File: src/rtl/conv1_feed_pkg.sv
// Shared definitions for the conv1 input feed path.
// Holds activation/channel widths, the window size, the pixel type and the
// mapping from (channel, window row, window column) to a bit offset inside
// the flat conv1 activation vector.
package conv1_feed_pkg;

    localparam int DW    = 16;               // bits per activation
    localparam int CH    = 3;                // channels per pixel
    localparam int K     = 3;                // window is K x K
    localparam int PIX_W = CH * DW;          // one packed pixel
    localparam int ACT_W = K * K * CH * DW;  // one flat window

    typedef logic [PIX_W-1:0] pix_t;

    // Channel-major layout: channel c owns a K*K*DW slice, and inside it
    // tap ky*K+kx owns a DW slice (tap 0 = top-left/oldest pixel).
    function automatic int act_offset(input int c, input int ky, input int kx);
        return c * K * K * DW + (ky * K + kx) * DW;
    endfunction

endpackage

File: src/rtl/line_buffer.sv
// Enable-gated delay line of DEPTH entries.
// Ports:
//   clk, rstn : clock, asynchronous active-low reset
//   en        : push din and advance the line by one entry
//   din       : entry written this push
//   dout      : entry pushed DEPTH pushes ago
module line_buffer #(
    parameter int DEPTH = 8,
    parameter int WIDTH = 48
) (
    input  logic             clk,
    input  logic             rstn,
    input  logic             en,
    input  logic [WIDTH-1:0] din,
    output logic [WIDTH-1:0] dout
);

    logic [DEPTH-1:0][WIDTH-1:0] mem;

    // Contents are cleared on reset only to keep simulation free of X;
    // no window ever reads an entry that was not written in the same frame.
    always_ff @(posedge clk or negedge rstn) begin
        if (!rstn) begin
            mem <= '0;
        end else if (en) begin
            mem[0] <= din;
            for (int i = 1; i < DEPTH; i++) begin
                mem[i] <= mem[i-1];
            end
        end
    end

    assign dout = mem[DEPTH-1];

endmodule

File: src/rtl/conv1_window_gen.sv
// Streaming 3x3 window generator feeding conv1.
// Accepts one CH-channel pixel per cycle in raster order, keeps two rows in
// line buffers and emits the full 3x3xCH window for every valid (no padding,
// stride 1) window position.
// Ports:
//   clk, rstn  : clock, asynchronous active-low reset
//   in_valid   : pixel present (no backpressure)
//   in_sof     : with in_valid, this pixel is row 0 / col 0
//   in_pixel   : channel c at [c*DW +: DW]
//   out_valid  : one-cycle window strobe (drives conv1.valid)
//   out_act    : flat window (drives conv1.input_act)
//   out_eof    : set with the last window of a frame
module conv1_window_gen #(
    parameter int IMG_W = 8,
    parameter int IMG_H = 8,
    parameter int CH    = 3,
    parameter int DW    = 16
) (
    input  logic              clk,
    input  logic              rstn,
    input  logic              in_valid,
    input  logic              in_sof,
    input  logic [CH*DW-1:0]  in_pixel,
    output logic              out_valid,
    output logic [9*CH*DW-1:0] out_act,
    output logic              out_eof
);
    import conv1_feed_pkg::*;

    localparam int CW = $clog2(IMG_W);
    localparam int RW = $clog2(IMG_H);

    logic [CW-1:0] col, cur_col;
    logic [RW-1:0] row, cur_row;
    logic          last_col, last_row, emit;

    pix_t lb1_out, lb0_out;

    logic [K-1:0][K-1:0][PIX_W-1:0] win, win_next;
    logic [9*CH*DW-1:0]             act_next;

    // lb1 delays by one row (pixel directly above), lb0 chains off lb1 for
    // the pixel two rows above.
    line_buffer #(.DEPTH(IMG_W), .WIDTH(PIX_W)) u_lb1 (
        .clk  (clk),
        .rstn (rstn),
        .en   (in_valid),
        .din  (in_pixel),
        .dout (lb1_out)
    );

    line_buffer #(.DEPTH(IMG_W), .WIDTH(PIX_W)) u_lb0 (
        .clk  (clk),
        .rstn (rstn),
        .en   (in_valid),
        .din  (lb1_out),
        .dout (lb0_out)
    );

    // Position of the pixel being accepted; in_sof overrides the counters.
    always_comb begin
        cur_col  = in_sof ? '0 : col;
        cur_row  = in_sof ? '0 : row;
        last_col = (cur_col == CW'(IMG_W - 1));
        last_row = (cur_row == RW'(IMG_H - 1));
        emit     = in_valid && (cur_row >= RW'(2)) && (cur_col >= CW'(2));
    end

    // Window after this pixel: each row shifts toward kx=0, newest column
    // comes from lb0 (top), lb1 (middle) and the incoming pixel (bottom).
    always_comb begin
        win_next = win;
        for (int ky = 0; ky < K; ky++) begin
            win_next[ky][0] = win[ky][1];
            win_next[ky][1] = win[ky][2];
        end
        win_next[0][2] = lb0_out;
        win_next[1][2] = lb1_out;
        win_next[2][2] = in_pixel;
    end

    always_comb begin
        act_next = '0;
        for (int c = 0; c < CH; c++) begin
            for (int ky = 0; ky < K; ky++) begin
                for (int kx = 0; kx < K; kx++) begin
                    act_next[act_offset(c, ky, kx) +: DW] = win_next[ky][kx][c*DW +: DW];
                end
            end
        end
    end

    always_ff @(posedge clk or negedge rstn) begin
        if (!rstn) begin
            col       <= '0;
            row       <= '0;
            win       <= '0;
            out_valid <= 1'b0;
            out_eof   <= 1'b0;
            out_act   <= '0;
        end else if (in_valid) begin
            win       <= win_next;
            out_valid <= emit;
            out_eof   <= emit && last_row && last_col;
            if (emit) begin
                out_act <= act_next;
            end
            if (last_col) begin
                col <= '0;
                row <= last_row ? '0 : cur_row + RW'(1);
            end else begin
                col <= cur_col + CW'(1);
                row <= cur_row;
            end
        end else begin
            // Gap: positions and window hold, no strobe.
            out_valid <= 1'b0;
            out_eof   <= 1'b0;
        end
    end

endmodule

File: config.mk
export PLATFORM = ihp-sg13g2
export DESIGN_NAME = conv1_window_gen
export DESIGN_NICKNAME = d
export VERILOG_FILES = /design/src/rtl/conv1_feed_pkg.sv /design/src/rtl/line_buffer.sv /design/src/rtl/conv1_window_gen.sv
export SDC_FILE = /design/constraint.sdc
export NUM_CORES = 1
export LEC_CHECK = 0
export BUFFER_PORTS_ARGS = -buffer_cell sg13g2_buf_2
export CORE_ASPECT_RATIO = 0.8
export CORE_MARGIN = 25
export CORE_UTILIZATION = 52
export DETAILED_ROUTE_END_ITERATION = 7
export GPL_TIMING_DRIVEN = 1
export PLACE_DENSITY_LB_ADDON = 0.1
export SLEW_MARGIN = 20
export SYNTH_ARGS = -nofsm -noshare
export SYNTH_HDL_FRONTEND = slang
export SYNTH_SLANG_ARGS = --single-unit
File: constraint.sdc
create_clock -name clk -period 1.05 [get_ports clk]
set_input_delay 0.0525 -clock clk [delete_from_list [all_inputs] [get_ports clk]]
set_output_delay 0.0525 -clock clk [all_outputs]
set_load 0.02 [all_outputs]
==> impl_metrics.ini, run 1 <==
[logic_synthesis]
synthMuxAreaShare_pct = 26.07
avgSynthCellArea_sq_um = 32.40
synth_top_flop_cell = dfrbpq_1
syn_inst = 2793
syn_nets = 2845
syn_area_sq_um = 90490
yosysUniqueCellTypes = 22
synth-xor-area-share_pct = 0
synth_compound_area_share_pct = 0.06015
synthTopCellsByCount = 1304 x dfrbpq_1, 1300 x mux2_1, 99 x buf_2
yosys_warnings = 1
synth_most_common_cell = dfrbpq_1
yosys.area_share.simple_pct = 0.2506
synth_comb_area_leader = multiplexers
synth.area.top_cells = dfrbpq_1 71%, mux2_1 26%, buf_16 1.3%
yosys.area.top_type = dfrbpq_1
synth_top_area_share_pct = 70.59
synth-seq-area-share_pct = 70.59
ys_seq_elements = 1304

[timing]
max_freq_mhz = 907.7
fin_crit_sh_pct = 104.9
final.setup.tns_ns = -3.276
drv_fanout = 1
final-max-slew-violation-count = 0
worst_slack_ns = -0.05171
tightest_slew_ns = 0.2372
hold_viol_final = 0
fin_crit_ns = 1.102
relSlewSlack_pct = 90.54
skew_ns = 0.01323
setup_violations = 176
rsz0062_at_grt = true
holdWs_ns = 0.1101

[finish]
final_cell_area_sq_um = 111200
drive_gt1_share_pct = 26.33
area_delta_synth_final_pct = 22.90
fillers = 7096
nets = 4024
num_antenna_cells = 0

[pwr]
total_power_mw = 170.2
swShare_pct = 19.23
p_sw_mw = 32.74
power_frac_seq_pct = 60.0
clkPwrFrac_pct = 25.9
combPwrFrac_pct = 14.1
irDropWorstVdd_mv = 18.33
power_density_nw_per_um2 = 1531
total_leakage_power_nw = 4971
p_int_mw = 137.5

[hold_path]
min_path_type = primary input to async pin

[critical_path]
slowest_stage = dlygate4sd3_1
cp_num_buf_inv = 7
startpoint_type = primary input
cp_max_fo = 8
max_stage_delay_ns = 0.36
crit_arrival_ns = 1.39
crit_top_cell = buf_8
worstSetupEndpointType = flip-flop
worst_ep_required_time_ns = 1.34
cp_top_family = buffers and inverters
path_class = primary input to flip-flop
crit_chain = dlygate4sd3_1 > buf_2 > nand2b_2 > nor3_2 > buf_8 > buf_16 > buf_16 > buf_8 > buf_8 > mux2_1

[run_status]
violations = fanout limit, setup timing
status = finished, violations left

[floorplanning]
core_area_sq_um = 172500
nWellTaps = 0
fp.dieH_um = 423.1
design.portCount = 486
die_x_um = 516.4
start_util_pct = 52.47
fp.dieArea_sq_um = 218500
row_count = 98

[drt]
ant_nets = 0
wl_per_cell_um = 36.52
wl_metal2_um = 72830
highest_layer = Metal4
drt-total-wl_um = 145100
vias = 25060
drc = 0
first_iter_violations = 872
detail_route.first_pass.iterations = 4
wl_metal4_um = 1183
route.metal3.wl_um = 71090
avgViaCountPerCell = 6.306

[grt]
overflow = 0
grt_max_degree = 17
grt_use_total_pct = 8.401
grt_pass1_wl_um = 219400
grt_pass1_vias = 29000
antenna_found_initial = 0

[placed_design]
dp_hpwl_um = 110700
port_buffers = 485
place.gp.congestion = 0.5602
place_ws_ns = -0.4146
place_area_sq_um = 98710

[clock_network]
path_clk_slew_ns = 0.02
clk_path_buf_depth = 4
numCtsBuffers = 212
cts_tree = built
clock-sinks = 1304
clock_latency_ns = 0.41
htreeDepth = 5
cts-root-buf = buf_16

[job]
cap_violations = 0
==> cell usage in the layout, fill, tap and decap left out, types with 2 or more instances in the layout <==
cell	Yosys	final
buf_8	25	108
buf_16	26	265
buf_2	99	627
nand2b_1	8	8
a21oi_1	2	2
o21ai_1	4	4
mux2_1	1300	1300
dlygate4sd3_1	0	50
nand2_1	2	2
buf_1	6	249
dfrbpq_2	0	4
nor2_2	0	2
dfrbpq_1	1304	1300
nor2b_1	3	3
inv_1	3	3
buf_4	1	38
==> power groups by stage <==
stage / clock network, mW / registers (mW) / logic (mW)
4_1_cts: 44.6 / 103 / 24.2
2_1_floorplan: 0 / 103 / 11.6
6_report: 44.1 / 102 / 24.0
3_5_place_dp: 0 / 103 / 23.9
5_1_grt: 46.3 / 104 / 25.9
3_3_place_gp: 0 / 102 / 23.3
==> metrics by stage <==
| step | utilization [%] | std cells |
|---|---|---|
| after floorplan | - | 2793 |
| after global placement | 57.20 | 3671 |
| after detailed placement | 57.23 | 3679 |
| after CTS | 63.94 | 3953 |
| after global routing | 64.48 | 3973 |
| final | 64.48 | 3973 |
==> final timing paths <==
kind | start | endpoint | slack (ns) | cells after the start
max | in_sof | out_act[431] | -0.05 | 10
min | rstn | u_lb1.mem[283] | 0.11 | 2
max reg2reg | row[1] | out_act[431] | -0.04 | 8
min reg2reg | u_lb1.mem[265] | u_lb1.mem[313] | 0.31 | 1
max in group asynchronous | rstn | out_act[340] | 0.37 | 6
min in group clk | in_valid | act_next[297] | 0.17 | 4
==> logic make-up after synthesis <==
kind of cell,after synthesis
AOI/OAI and AO/OA,6
and+or+nand+nor,23
muxes,1300
buffers and inverters,160
DFF,1304
==> metal layers <==
| layer | GRT usage [%] | up-vias |
|---|---|---|
| Metal1 | - | 13400 |
| Metal2 | 18.78 | 11560 |
| Metal3 | 15.09 | 94 |
| Metal4 | 0.02281 | 0 |
| Metal5 | 0 | - |
==> layout make-up <==
| type | count | area, sq um | share of cell area, % |
|---|---|---|---|
| inverters | 3 | 16.33 | 0.01468 |
| clock buffers | 215 | 9752 | 8.769 |
| repair buffers | 1122 | 13680 | 12.30 |
| multi-input cells | 1329 | 23880 | 21.47 |
| flip-flops and latches | 1304 | 63890 | 57.45 |
==> registers in the layout (all words and copies together), names as in the netlist <==
register and flops:
out_eof 1, act_next 240, u_lb0.dout 48, u_lb1.dout 48, u_lb1.mem 288, out_act 432, col 3, u_lb0.mem 240
out_valid 1, row 3
==> what timing repair did <==
action,4_1_cts,5_1_grt
hold buffers,50,0
setup buffers,18,24
endpoints found under the hold margin,102,0
gates resized for setup,94,56
endpoints found under the setup margin,377,414
pin swaps,2,2
(Power assumes the default switching activity.)
==> inputs of run 2 (changes only) <==
--- a/config.mk
+++ b/config.mk
@@ -16,3 +16,4 @@
 export SYNTH_ARGS = -nofsm -noshare
 export SYNTH_HDL_FRONTEND = slang
 export SYNTH_SLANG_ARGS = --single-unit
+export TNS_END_PERCENT = 30
==> run 2 against run 1 <==
- the run still ends with fanout limit, setup timing unresolved
- largest cell class unchanged
- clock power about the same
- global-route usage barely moved
- largest power group unchanged
- via count shrank 0.33%
- critical endpoint is now out_act[292]
==> impl_metrics.ini, run 2 (synthesis gave the netlist of run 1 again) <==
[finish]
largestRegisters = out_act: 432 flops, u_lb1.mem: 288 flops
seq_area_sq_um = 63890
drive_gt1_share_pct = 26.07
multi_input_area_sq_um = 23880
fillers = 7146
largest_register_ffs = 432
num_antenna_cells = 0
final_cell_area_sq_um = 110500
final_cells = 3962
nets = 4013
regMostFlops = out_act
area_delta_synth_final_pct = 22.12
final_cell_mix = 1300 x mux2_1, 1300 x dfrbpq_1, 629 x buf_2, 251 x buf_1, 248 x buf_16
utilization_pct = 64.07

[drt]
drt-total-wl_um = 144900
detail_route.first_pass.iterations = 4
avgViaCountPerCell = 6.303
wl_per_cell_um = 36.58
vias = 24970
drc = 0
ant_nets = 0
first_iter_violations = 903

[floorplanning]
row_count = 98
design.portCount = 486
fp.dieH_um = 423.1
fp.dieArea_sq_um = 218500
core_area_sq_um = 172500
die_x_um = 516.4
start_util_pct = 52.47
nWellTaps = 0

[critical_path]
crit_arrival_ns = 1.39
startpoint_type = primary input
worst_ep_required_time_ns = 1.34
reg2reg_slack_ns = -0.05
cp_max_fo = 8
slowest_stage = dlygate4sd3_1
worstSetupEndpointType = flip-flop
max_stage_delay_ns = 0.36
crit_chain = dlygate4sd3_1 > buf_2 > nand2b_2 > nor3_2 > buf_8 > buf_16 > buf_8 > buf_16 > buf_8 > mux2_1
path_class = primary input to flip-flop
reg2reg_from = row[1]
timing.rr.end = out_act[292]
crit_top_cell = buf_8
rr_worst_depth = 8

[timing]
hold_viol_final = 0
tightest_slew_ns = 0.2372
max_freq_mhz = 905.7
skew_ns = 0.01236
worst_slack_ns = -0.05414
setup_violations = 122
drv_fanout = 1
relSlewSlack_pct = 90.54
fin_crit_sh_pct = 105.2
fin_crit_ns = 1.104
rsz0062_at_grt = true
final-max-slew-violation-count = 0

[pwr]
power_density_nw_per_um2 = 1539
total_power_mw = 170.1
irDropWorstVdd_mv = 18.33
total_leakage_power_nw = 4990

[placed_design]
port_buffers = 485
place_inst = 3679
place.gp.congestion = 0.5602
dp_hpwl_um = 110700
place_area_sq_um = 98710

[run_status]
violations = fanout limit, setup timing
status = finished, violations left

[job]
cap_violations = 0

[clock_network]
path_clk_slew_ns = 0.02
clock_latency_ns = 0.41
clock-sinks = 1304
cts-root-buf = buf_16
numCtsBuffers = 212
clk_path_buf_depth = 4
cts_tree = built
htreeDepth = 5

[grt]
grt_use_total_pct = 8.381
grt_max_degree = 17
overflow = 0
antenna_found_initial = 0
grt_pass1_vias = 28970
grt_pass1_wl_um = 218900

[hold_path]
min_path_type = primary input to async pin
[run 2: changes by cell type in the layout (fill, tap and decap cells not counted)]
cell,change
buf_4,+1
buf_1,+2
buf_16,-17
buf_8,+1
buf_2,+2
[run 2: power breakdown]
part	total, mW	switching (mW)	internal, mW
registers	102	8.49	93.6
clock network	44.1	14.3	29.8
logic	23.9	9.91	14.0
[run 2: final cells by class]
cell class	instances	share of cell area, %
clock buffer	215	8.825
timing repair buffer	1111	11.74
multi-input combinational	1329	21.60
sequential	1304	57.81
inverter	3	0.01478
[run 2: how the worst max path moves through the flow]
stage / cells past startpoint / endpoint / startpoint
3_5_place_dp: 9 / out_act[305] / in_valid
4_1_cts: 7 / out_act[258] / col[1]
5_1_grt: 8 / out_act[270] / col[1]
2_1_floorplan: 8 / out_act[202] / row[2]
3_3_place_gp: 6 / act_next[303] / in_valid
6_report: 10 / out_act[292] / in_sof
[run 2: timing repair]
action / 4_1_cts / 5_1_grt
endpoints found under the setup margin: 377 / 413
pin swaps: 2 / 2
gates resized for setup: 75 / 35
setup buffers: 12 / 13
hold buffers: 50 / 0
hold endpoints to repair: 102 / 0
[run 2: through the flow]
stage	setup WS, ns	hold slack, ns	setup TNS [ns]
2_1_floorplan	0.02757	0.1495	0
3_3_place_gp	-0.1853	0.2517	-64.74
3_5_place_dp	-0.4146	0.2529	-88.88
4_1_cts	-0.1231	0.03518	-21.94
5_1_grt	-0.1292	0.03838	-27.13
6_report	-0.05414	0.1097	-2.854
[run 2: layer usage]
metal	routed length (um)	part of all wire (%)	track usage, %
Metal3	71070	49	15.06
Metal4	407	0.28	0.02281
Metal2	73460	51	18.73
Metal5	0	0	0
[run 2: worst max-delay path: cells and delay by family]
kind                   cells  cell delay, ns
buffers and inverters      7            0.92
multiplexers               1            0.16
AND/OR/NAND/NOR            2            0.25
==> inputs of run 3 (changes only) <==
--- a/config.mk
+++ b/config.mk
@@ -5,12 +5,13 @@
 export SDC_FILE = /design/constraint.sdc
 export NUM_CORES = 1
 export LEC_CHECK = 0
+export ABC_AREA = 1
 export BUFFER_PORTS_ARGS = -buffer_cell sg13g2_buf_2
 export CORE_ASPECT_RATIO = 0.8
 export CORE_MARGIN = 25
 export CORE_UTILIZATION = 52
 export DETAILED_ROUTE_END_ITERATION = 7
-export GPL_TIMING_DRIVEN = 1
+export GPL_TIMING_DRIVEN = 0
 export PLACE_DENSITY_LB_ADDON = 0.1
 export SLEW_MARGIN = 20
 export SYNTH_ARGS = -nofsm -noshare
==> run 3 against run 2 <==
- critical path depth grew 3
- core utilization rose by 1.7 points
- the flow still finishes with violations (fanout limit, setup timing)
- flip-flop and latch count unchanged
- via count up 49%
- highest routed layer is now Metal5
- first-iteration DRC count grew 120%
==> impl_metrics.ini, run 3 <==
[logic_synthesis]
ys_seq_elements = 1304
yosys.area.top_type = dfrbpq_1
synth_top_flop_cell = dfrbpq_1
yosys_warnings = 1
yosysUniqueCellTypes = 20
syn_inst = 4855
synth_most_common_cell = dfrbpq_1
synth-seq-area-share_pct = 67.43
synthTopCellsByCount = 1304 x dfrbpq_1, 1011 x o21ai_1, 819 x nand2_1
synth_top_area_share_pct = 67.43
syn_area_sq_um = 94730
synth.area.top_cells = dfrbpq_1 67%, o21ai_1 9.7%, nand2_1 6.3%
syn_nets = 4907
avgSynthCellArea_sq_um = 19.51

[clock_network]
clk_path_buf_depth = 4
numCtsBuffers = 212
htreeDepth = 5
clock-sinks = 1304
path_clk_slew_ns = 0.02
cts_tree = built
clock_latency_ns = 0.42
cts-root-buf = buf_16

[finish]
seq_area_sq_um = 63890
final_cell_area_sq_um = 118500
final_cell_mix = 1301 x dfrbpq_1, 1011 x o21ai_1, 780 x nand2_1, 678 x buf_2, 628 x inv_1
num_antenna_cells = 0
nets = 6259
largestRegisters = out_act: 432 flops, u_lb1.mem: 288 flops
regMostFlops = out_act
multi_input_area_sq_um = 22330
area_delta_synth_final_pct = 25.11
fillers = 8285
final_cells = 6208
final_common_cell = dfrbpq_1
drive_gt1_share_pct = 22.28
largest_register_ffs = 432

[hold_path]
hold_path_depth = 5
hold_end = u_lb0.dout[16]
min_path_type = primary input to flip-flop
worstHoldStart = in_valid

[floorplanning]
nWellTaps = 0
row_count = 100
design.portCount = 486
core_area_sq_um = 180200
fp.dieH_um = 431.8
die_x_um = 527.2
start_util_pct = 52.58
fp.dieArea_sq_um = 227600

[placed_design]
port_buffers = 483
place.gp.congestion = 0.5309
place_inst = 5849
dp_hpwl_um = 167800
place_area_sq_um = 102800

[critical_path]
path_class = flip-flop to flip-flop
worst_ep_required_time_ns = 1.34
reg2reg_slack_ns = -0.19
cp_max_fo = 8
startpoint_type = flip-flop
crit_arrival_ns = 1.53
reg2reg_from = row[2]
rr_worst_depth = 13
timing.rr.end = out_act[167]
worstSetupEndpointType = flip-flop

[job]
cap_violations = 0

[drt]
drt-total-wl_um = 215700
drc = 0
ant_nets = 0
vias = 37290
first_iter_violations = 1996
detail_route.first_pass.iterations = 6
route.metal3.wl_um = 97450
avgViaCountPerCell = 6.006
wl_metal2_um = 113800
wl_per_cell_um = 34.74
highest_layer = Metal5
wl_metal4_um = 4398

[grt]
grt_pass1_wl_um = 310900
grt_use_total_pct = 11.93
overflow = 0
antenna_found_initial = 1
grt_max_degree = 17
grt_pass1_vias = 39170

[run_status]
status = finished, violations left
violations = fanout limit, setup timing

[timing]
final.setup.tns_ns = -33.26
relSlewSlack_pct = 85.17
setup_violations = 425
fin_crit_ns = 1.240
rsz0062_at_grt = true
fin_crit_sh_pct = 118.1
hold_viol_final = 0
drv_fanout = 1
skew_ns = 0.01493
holdWs_ns = 0.08522
final-max-slew-violation-count = 0
worst_slack_ns = -0.1898
max_freq_mhz = 806.6
tightest_slew_ns = 0.3718

[pwr]
p_sw_mw = 31.55
irDropWorstVdd_mv = 31.23
swShare_pct = 20.99
total_leakage_power_nw = 4873
clkPwrFrac_pct = 29.7
p_int_mw = 118.8
combPwrFrac_pct = 13.9
power_density_nw_per_um2 = 1269
power_frac_seq_pct = 56.4
[run 3: cell count changes after synthesis, sizes merged, moves of 2 or more]
cell	change
mux2	-1300
a21oi	+292
inv	+629
nor3	-2
buf	+138
nand2	+1019
o21ai	+1007
nor2	+289
nand2b	-9
[run 3: area by class of cell]
cell class | count | share of cell area, %
Sequential cell | 1304 | 53.90
Multi-Input combinational cell | 2624 | 18.84
Timing Repair Buffer | 1146 | 11.62
Clock buffer | 215 | 8.228
Buffer | 287 | 4.482
Inverter | 632 | 2.924
[run 3: routing by layer]
metal	vias up	track usage, %
Metal4	6	0.1063
Metal5	-	0
Metal2	17520	29.06
Metal3	520	19.49
Metal1	19240	-
[run 3: logic make-up after synthesis]
family | share of synthesized area (%)
and+or+nand+nor | 10.89
buffers and inverters | 9.155
xor gates and xnor gates | 0.01532
DFF | 67.43
AOI/OAI and AO/OA | 12.50
[run 3: how the worst max path moves through the flow]
stage | slack, ns | endpoint | cells past startpoint | startpoint
6_report | -0.19 | out_act[167] | 13 | row[2]
5_1_grt | -0.23 | out_act[170] | 13 | row[2]
4_1_cts | -0.16 | out_act[270] | 11 | col[1]
2_1_floorplan | 0.08 | out_act[204] | 10 | row[1]
3_5_place_dp | -1.18 | out_act[270] | 12 | row[1]
3_3_place_gp | -16.06 | out_act[292] | 1 | rstn
[run 3: through the flow]
| stage | utilization (%) | setup WS, ns | power [mW] |
|---|---|---|---|
| after global placement | 55.01 | -16.06 | 106.9 |
| after floorplan | - | 0.08265 | 94.83 |
| after CTS | 65.12 | -0.1602 | 150.6 |
| final | 65.78 | -0.1898 | 150.4 |
| after global routing | 65.78 | -0.2339 | 155.1 |
| after detailed placement | 57.07 | -1.178 | 105.5 |
[run 3: worst max-delay path: stages (launching register included)]
cell	delay, ns
dfrbpq_1	0.18
inv_1	0.06
a21oi_2	0.08
nand2_2	0.06
buf_8	0.09
buf_4	0.08
buf_16	0.08
buf_16	0.08
buf_16	0.10
buf_16	0.08
buf_16	0.07
buf_16	0.07
nand2_1	0.04
o21ai_1	0.04
[run 3: what timing repair did]
action,4_1_cts,5_1_grt
setup buffers,70,34
gates resized for setup,392,141
hold buffers,56,0
setup endpoints to repair,865,716
cloned,0,0
endpoints found under the hold margin,109,0
pin swaps,24,23
[run 3: power groups by stage]
stage               Sequential, mW  Combinational (mW)  Clock, mW
floorplan                     88.1                6.74          0
global placement              87.5                19.4          0
detailed placement            85.2                20.3          0
CTS                           84.8                21.0       44.7
global route                  85.6                23.0       46.5
finish                        84.8                20.9       44.6
